`src/rtl/register_bank.sv`:
```
// register_bank
//   Small general-purpose register file with a built-in single-operand ALU.
//   Each rising edge with n_load_i low applies one operation (load, increment,
//   decrement, shifts, rotate, clear, no-op) to register wr_addr_i. Carry and
//   zero flags describe the last executed operation. Two registered read ports
//   see the value written on the same edge (write-to-read bypass). Port A can
//   also be driven onto an output bus, gated by n_enable_i.
//
// Ports
//   clk          clock, all state changes on the rising edge
//   rst          asynchronous, active-high reset
//   n_load_i     execute op_i on register wr_addr_i this edge (active-low)
//   op_i         operation select
//   wr_addr_i    target register of the executed operation
//   bus_in_i     data source for LOAD
//   rd_addr_a_i  read-port A address
//   rd_addr_b_i  read-port B address
//   n_enable_i   drive value_a_o onto bus_out_o (active-low)
//   value_a_o    registered read-port A data
//   value_b_o    registered read-port B data
//   bus_out_o    value_a_o when enabled, otherwise all-zero
//   bus_oe_o     bus output enable, inverse of n_enable_i
//   cf_o         carry/borrow flag of the last executed operation
//   zf_o         zero flag of the last executed operation
module register_bank #(
  parameter int WIDTH  = 8,
  parameter int DEPTH  = 4,
  parameter int ADDR_W = $clog2(DEPTH)
) (
  input  logic              clk,
  input  logic              rst,
  input  logic              n_load_i,
  input  logic [2:0]        op_i,
  input  logic [ADDR_W-1:0] wr_addr_i,
  input  logic [WIDTH-1:0]  bus_in_i,
  input  logic [ADDR_W-1:0] rd_addr_a_i,
  input  logic [ADDR_W-1:0] rd_addr_b_i,
  input  logic              n_enable_i,
  output logic [WIDTH-1:0]  value_a_o,
  output logic [WIDTH-1:0]  value_b_o,
  output logic [WIDTH-1:0]  bus_out_o,
  output logic              bus_oe_o,
  output logic              cf_o,
  output logic              zf_o
);

  localparam logic [2:0] OP_LOAD = 3'b000;
  localparam logic [2:0] OP_INC  = 3'b001;
  localparam logic [2:0] OP_DEC  = 3'b010;
  localparam logic [2:0] OP_SHL  = 3'b011;
  localparam logic [2:0] OP_SHR  = 3'b100;
  localparam logic [2:0] OP_CLR  = 3'b101;
  localparam logic [2:0] OP_ROL  = 3'b110;
  localparam logic [2:0] OP_NOP  = 3'b111;

  localparam logic [WIDTH-1:0] ZERO_C = {WIDTH{1'b0}};
  localparam logic [WIDTH-1:0] ONES_C = {WIDTH{1'b1}};
  localparam logic [WIDTH-1:0] ONE_C  = {{(WIDTH-1){1'b0}}, 1'b1};

  logic [WIDTH-1:0] regs_q [DEPTH];
  logic [WIDTH-1:0] regs_d [DEPTH];
  logic [WIDTH-1:0] value_a_q, value_a_d;
  logic [WIDTH-1:0] value_b_q, value_b_d;
  logic             cf_q, cf_d;
  logic             zf_q, zf_d;

  logic [WIDTH-1:0] old_s;
  logic [WIDTH-1:0] res_s;
  logic             cf_res_s;
  logic             exec_s;

  // ALU: result and carry of op_i applied to the currently addressed register.
  always_comb begin
    old_s    = regs_q[wr_addr_i];
    res_s    = old_s;
    cf_res_s = 1'b0;
    case (op_i)
      OP_LOAD: begin
        res_s    = bus_in_i;
        cf_res_s = 1'b0;
      end
      OP_INC: begin
        res_s    = old_s + ONE_C;
        cf_res_s = (old_s == ONES_C);
      end
      OP_DEC: begin
        res_s    = old_s - ONE_C;
        cf_res_s = (old_s == ZERO_C);
      end
      OP_SHL: begin
        res_s    = {old_s[WIDTH-2:0], 1'b0};
        cf_res_s = old_s[WIDTH-1];
      end
      OP_SHR: begin
        res_s    = {1'b0, old_s[WIDTH-1:1]};
        cf_res_s = old_s[0];
      end
      OP_CLR: begin
        res_s    = ZERO_C;
        cf_res_s = 1'b0;
      end
      OP_ROL: begin
        res_s    = {old_s[WIDTH-2:0], old_s[WIDTH-1]};
        cf_res_s = old_s[WIDTH-1];
      end
      OP_NOP: begin
        res_s    = old_s;
        cf_res_s = 1'b0;
      end
      default: begin
        res_s    = old_s;
        cf_res_s = 1'b0;
      end
    endcase
  end

  // NOP is treated as "not executed" so it leaves both register and flags alone.
  assign exec_s = ~n_load_i & (op_i != OP_NOP);

  // Next-state of the register file and flags; read ports see the post-write
  // file so a same-edge write is bypassed to both ports.
  always_comb begin
    regs_d = regs_q;
    cf_d   = cf_q;
    zf_d   = zf_q;
    if (exec_s) begin
      regs_d[wr_addr_i] = res_s;
      cf_d              = cf_res_s;
      zf_d              = (res_s == ZERO_C);
    end else begin
      regs_d = regs_q;
    end
    value_a_d = regs_d[rd_addr_a_i];
    value_b_d = regs_d[rd_addr_b_i];
  end

  // State registers; reset clears everything asynchronously and zf reads as 1.
  always_ff @(posedge clk or posedge rst) begin
    if (rst) begin
      for (int i = 0; i < DEPTH; i++) begin
        regs_q[i] <= ZERO_C;
      end
      value_a_q <= ZERO_C;
      value_b_q <= ZERO_C;
      cf_q      <= 1'b0;
      zf_q      <= 1'b1;
    end else begin
      regs_q    <= regs_d;
      value_a_q <= value_a_d;
      value_b_q <= value_b_d;
      cf_q      <= cf_d;
      zf_q      <= zf_d;
    end
  end

  assign value_a_o = value_a_q;
  assign value_b_o = value_b_q;
  assign cf_o      = cf_q;
  assign zf_o      = zf_q;

  // Output bus is a plain gated copy of port A; no internal tri-state.
  assign bus_oe_o  = ~n_enable_i;
  assign bus_out_o = n_enable_i ? ZERO_C : value_a_q;

endmodule

```
`config.mk`:
```
export PLATFORM = asap7
export DESIGN_NAME = register_bank
export DESIGN_NICKNAME = d
export VERILOG_FILES = /design/src/rtl/register_bank.sv
export SDC_FILE = /design/constraint.sdc
export NUM_CORES = 1
export LEC_CHECK = 0
export BUFFER_PORTS_ARGS = -buffer_cell BUFx4_ASAP7_75t_R
export CAP_MARGIN = 20
export CELL_PAD_IN_SITES_DETAIL_PLACEMENT = 0
export CELL_PAD_IN_SITES_GLOBAL_PLACEMENT = 1
export CORE_ASPECT_RATIO = 0.9
export CORE_UTILIZATION = 52
export CORNER = TC
export DETAILED_ROUTE_END_ITERATION = 7
export GPL_TIMING_DRIVEN = 1
export HOLD_SLACK_MARGIN = 10.0
export PLACE_DENSITY_LB_ADDON = 0.1
export SKIP_LAST_GASP = 1
export SLEW_MARGIN = 20
export SYNTH_ARGS = -nofsm -noshare
export SYNTH_HDL_FRONTEND = slang
export SYNTH_SLANG_ARGS = --single-unit
```
`constraint.sdc`:
```
# times in ps, capacitances in fF
create_clock -name clk -period 670 [get_ports clk]
set_input_delay 100.5 -clock clk [delete_from_list [all_inputs] [get_ports clk]]
set_output_delay 100.5 -clock clk [all_outputs]
set_load 1 [all_outputs]
```
== After elaboration in Yosys (flattened, before gate mapping) ==
Cells that the tools add are included.
Cells by class
  add/sub/neg operators: 2
  $lt $le $gt $ge: 4
  equal/unequal tests: 9
  multiplexer cells: 16
  bitwise gates (word level): 6
  reductions and logical operators: 6
Operators by type and width (number)
  two-way mux 8 bit: 8
  case mux 8 bit (8 select lines): 1
  binary-select mux 8 bit (select 2 bit): 3
  bitwise mux 32 bit: 1
  two-way mux 32 bit: 1
  demux 8 bit (select 2 bit): 1
  zero test 8 bit: 2
  == test 3 bit, second input constant: 4
  greater-or-equal comparator 3 bit, second input constant: 3
  NOT 2 -> 3 bit: 3
  adder 8 x 1 -> 8 bit, second input constant: 1
  == test 8 bit, second input constant: 1
  subtractor 8 x 1 -> 8 bit, second input constant: 1
  == test 3 x 2 -> 1 bit, second input constant: 2
  case mux 1 bit (5 select lines): 1
  == test 3 x 1 -> 1 bit, second input constant: 1
  zero test 3 bit: 1
  less-than comparator 3 x 1 -> 1 bit, second input constant: 1
  != test 3 bit, second input constant: 1
  OR reduction 3 bit: 1
  NOT 1 bit: 2
  OR reduction 2 bit: 1
  AND 1 bit: 1
  logical AND 1 bit: 1
Storage, ports and cells
  flip-flop bits (word level): 50
  bits of input ports: 21
  output and inout port bits: 27

== Logic depth before layout (Yosys ltp) ==
  depth in word-level cells: 11
  mapped depth: 16
  mapped depth without buffers: 13

== Least setup slack after synthesis ==
Ideal clock, no wire load.
  path kind: in2reg
  from: in wr_addr_i[0]
  to: reg value_a_q[6], in the netlist value_a_o[6]
  library setup time: 19.6 ps
  data arrival time: 481.5 ps
  data required time: 650.4 ps
  slack: 168.8 ps
  stages: 15
  buffers on the path: 4
  cell sequence: BUFx3 -> BUFx3 -> AO211x2 -> NAND2x1 -> INVx1 -> FAx1 -> BUFx2 -> NAND2x1 -> OR5x1 -> AND5x1 -> AO32x1 -> BUFx6f -> OAI21x1 -> OA22x2 -> OA211x2
RTL lines
  start: declaration: line 34  | input logic [ADDR_W-1:0] wr_addr_i,
  end signal: assignment: line 149  | value_a_q <= value_a_d;
  end: declaration: line 62  | logic [WIDTH-1:0] value_a_q, value_a_d;

==> reports/qor.csv <==
stage,metric,value,unit
power_and_ir_drop,post-layout power,0.320,mW
setup_path,"slowest stage cell, crit path",FAx1,
clocking,Post-CTS Setup Repair Bufs,0,
timing,worst-margin pin slew,233,ps
grt,GRT overflow,0,
routing,DRT antenna net count,0,
hold_path,worst min-delay path startpoint,cf_o,
layout,NumNets Final,558,
setup_path,R2R depth,12,
synth,distinct cell type count after synthesis,41,
synth,area fraction in compound gates after synthesis,0.361,
floorplanning,io pins,48,
clocking,# resized after CTS,0,
layout,n_diodes,0,
timing,final hold vios,0,
power_and_ir_drop,LEAKAGE,44.3,nW
setup_path,Reg2Reg Capture Point,value_b_o[1],
setup_path,worst reg2reg setup slack,165,ps
layout,Layout Cells excl Fill,610,
synth,largest family of logic cells by synthesized area,compound AO/OA/AOI/OAI gates,
clocking,clock insertion delay at the later pin of the skew report,58,ps
place,IO Port Bufs,47,
routing,DR vias/cell,7.89,
synth,synthesized area per cell,0.133,um^2
routing,DR WL/cell,2.28,um
synth,synth warn,1,
clocking,CTS H-tree lvls,2,
synth,"flops & latches, synth",50,
synth,XOR/XNOR share of the synthesized area,0.00266,
clocking,"Reg clk slew, reported paths",26,ps
layout,share of layout cells above drive strength 1,0.353,
setup_path,worst-path fanout max,13,
place,dpl hpwl,1110,um
place,placed instance count,603,
clocking,CTS buffer count,5,
synth,Main synth FF type,DFFASRHQNx1,
routing,drt drc,0,
setup_path,CP Cell Sequence,BUFx4 -> INVx1 -> AND3x1 -> INVx1 -> FAx1 -> MAJx2 -> AO222x2 -> OA22x2 -> AO21x1 -> OR2x2 -> OA211x2 -> AO21x1,
synth,ys async rst share,1.00,
layout,# fillers,606,
setup_path,Worst setup SP type,primary input,
timing,Final Cycle Share,0.823,
timing,hold slack,58.0,ps
timing,setup violation total in the final timing report,0,
clocking,CTS max path bufs,2,
layout,synth-to-layout area growth,12.8,%
timing,clock skew,3.27,ps
routing,routed wl M3,669,um
setup_path,Setup crit end kind,register,
grt,first-pass GRT wire length,2190,um
clocking,Root Driver,BUFx4,
timing,Fin Setup TNS,0,ps
layout,"most common cell after layout, fill and taps aside",INVx1,
layout,post-layout util,0.604,
clocking,Clock Sinks,50,
setup_path,WP data arrival,606,ps
setup_path,CP max stage delay,106,ps
timing,Setup WS post-layout,118,ps
timing,Max Freq,1810,MHz
run_status,status,finished clean,
routing,First-pass DRT Iterations,4,
synth,synth top area cells,"DFFASRHQNx1 31%, AND2x2 6.4%, AO211x2 5.4%",
power_and_ir_drop,PwrDens,4690,nW/um^2
layout,design area,68.1,um^2
floorplanning,row cnt,37,
routing,detailed-route via count,4812,
layout,most frequent cells in the layout,"59 x INVx1, 52 x BUFx4, 50 x DFFASRHQNx1, 50 x TIEHIx1, 44 x AND2x2",
routing,WL M2,519,um
routing,M4 Wirelength,158,um
floorplanning,DIE AREA,163,um^2
synth,simple logic cell fraction of the synthesized area,0.231,
setup_path,CP Class,primary input to register,
routing,WL final,1390,um
floorplanning,Die Width,13.4,um
setup_path,crit-path leading delay family,compound AO/OA/AOI/OAI gates,
clocking,CTS tree,done,
hold_path,Hold Path Class,register to register,
hold_path,WHS Endpoint,cf_o,
grt,largest net degree at the start of global routing,51,
synth,Syn Inst Count,455,
timing,Slew Limit Headroom,0.273,
place,Place WS,66.4,ps
setup_path,Worst Path Required,724,ps
setup_path,Worst R2R Start,regs_q[8],
place,gpl congestion,0.633,
synth,sequential fraction of the synthesis area,0.314,
synth,leading area contributor after synthesis,DFFASRHQNx1,
timing,minimum clock period,552,ps
grt,number of global-route vias before repair,4276,
timing,RSZ-0062 raised after global routing,no,
power_and_ir_drop,Peak VDD IR,2.71,mV
synth,Post-Syn Area,60.4,um^2
routing,starting DRC count in detailed routing,148,
synth,adder-cell area share of the yosys netlist,0.00555,
grt,Total GRT Usage,0.105,
floorplanning,Core ar.,113,um^2
setup_path,Crit path buffers/inverters,3,
timing,max-slew violations,0,
run,max cap viols,0,
floorplanning,initial core utilization,0.536,
hold_path,WHS Path Cells,1,
place,dpl cell area,67.5,um^2
clocking,cts hold-fix bufs,0,
floorplanning,Die Ht,12.2,um
synth,Yosys top cell area share,0.314,
## registers in the layout (all words and copies together) (netlist names)
register	flops
regs_q	32
value_b_o	8
zf_o	1
value_a_o	8
cf_o	1
## cell families (layout without fill, tap and decap cells)
group | after synthesis | in the layout
buffers and inverters | 88 | 120
flip-flops | 50 | 50
adder cells (fa/ha/maj) | 2 | 2
AO/OA/AOI/OAI | 158 | 158
AND/OR/NAND/NOR | 155 | 155
other | 1 | 50
XOR/XNOR | 1 | 1
## where the power goes
group / leakage (nW) / switching (mW) / internal (mW)
registers: 9.10 / 0.0154 / 0.106
logic: 34.5 / 0.0799 / 0.0756
clock network: 0.733 / 0.0261 / 0.0166
## metal layers
layer	track usage	share of wire
M7	0	0
M6	0	0
M5	0.0227	0.032
M4	0.0290	0.11
M3	0.204	0.48
M2	0.260	0.37
## worst max path at each step
stage                            start            to  slack [ps]  cells after the start
after detailed placement       op_i[2]          zf_o          66                     12
after global placement         op_i[2]  value_a_o[1]          80                     12
after global routing           op_i[2]  value_b_o[1]         107                     12
after floorplan           wr_addr_i[0]  value_a_o[6]         169                     15
final                          op_i[2]  value_b_o[1]         118                     12
after CTS                      op_i[2]          zf_o         130                     12
## Yosys cell counts, types with 12 or more instances
master       instances
AND2x2              44
AO21x1              28
OR2x2               18
AO22x1              12
DFFASRHQNx1         50
BUFx2               18
OA211x2             12
AO211x2             14
AOI211x1            17
NOR2x1              19
OR3x1               20
OA21x2              24
INVx1               60
NAND2x1             23
## worst reg2reg max path, stage delays in order, from the launching register on
cell         delay [ps]
DFFASRHQNx1          67
AND2x2               30
AO211x2              29
NAND2x1              26
INVx1                22
FAx1                103
MAJx2                36
AO222x2              39
OA22x2               36
AO21x1               32
OR2x2                26
OA211x2              34
AO21x1               23
## layout make-up
type                    count  area (um^2)  area share
clock buffers               7        0.656     0.00963
inverters                  62         2.78      0.0409
multi-input cells         316         36.3       0.532
flip-flops and latches     50         19.0       0.278
well taps                  74         2.16      0.0317
tie cells                  50         2.19      0.0321
repair buffers             51         5.15      0.0755
(Power assumes the default switching activity.)
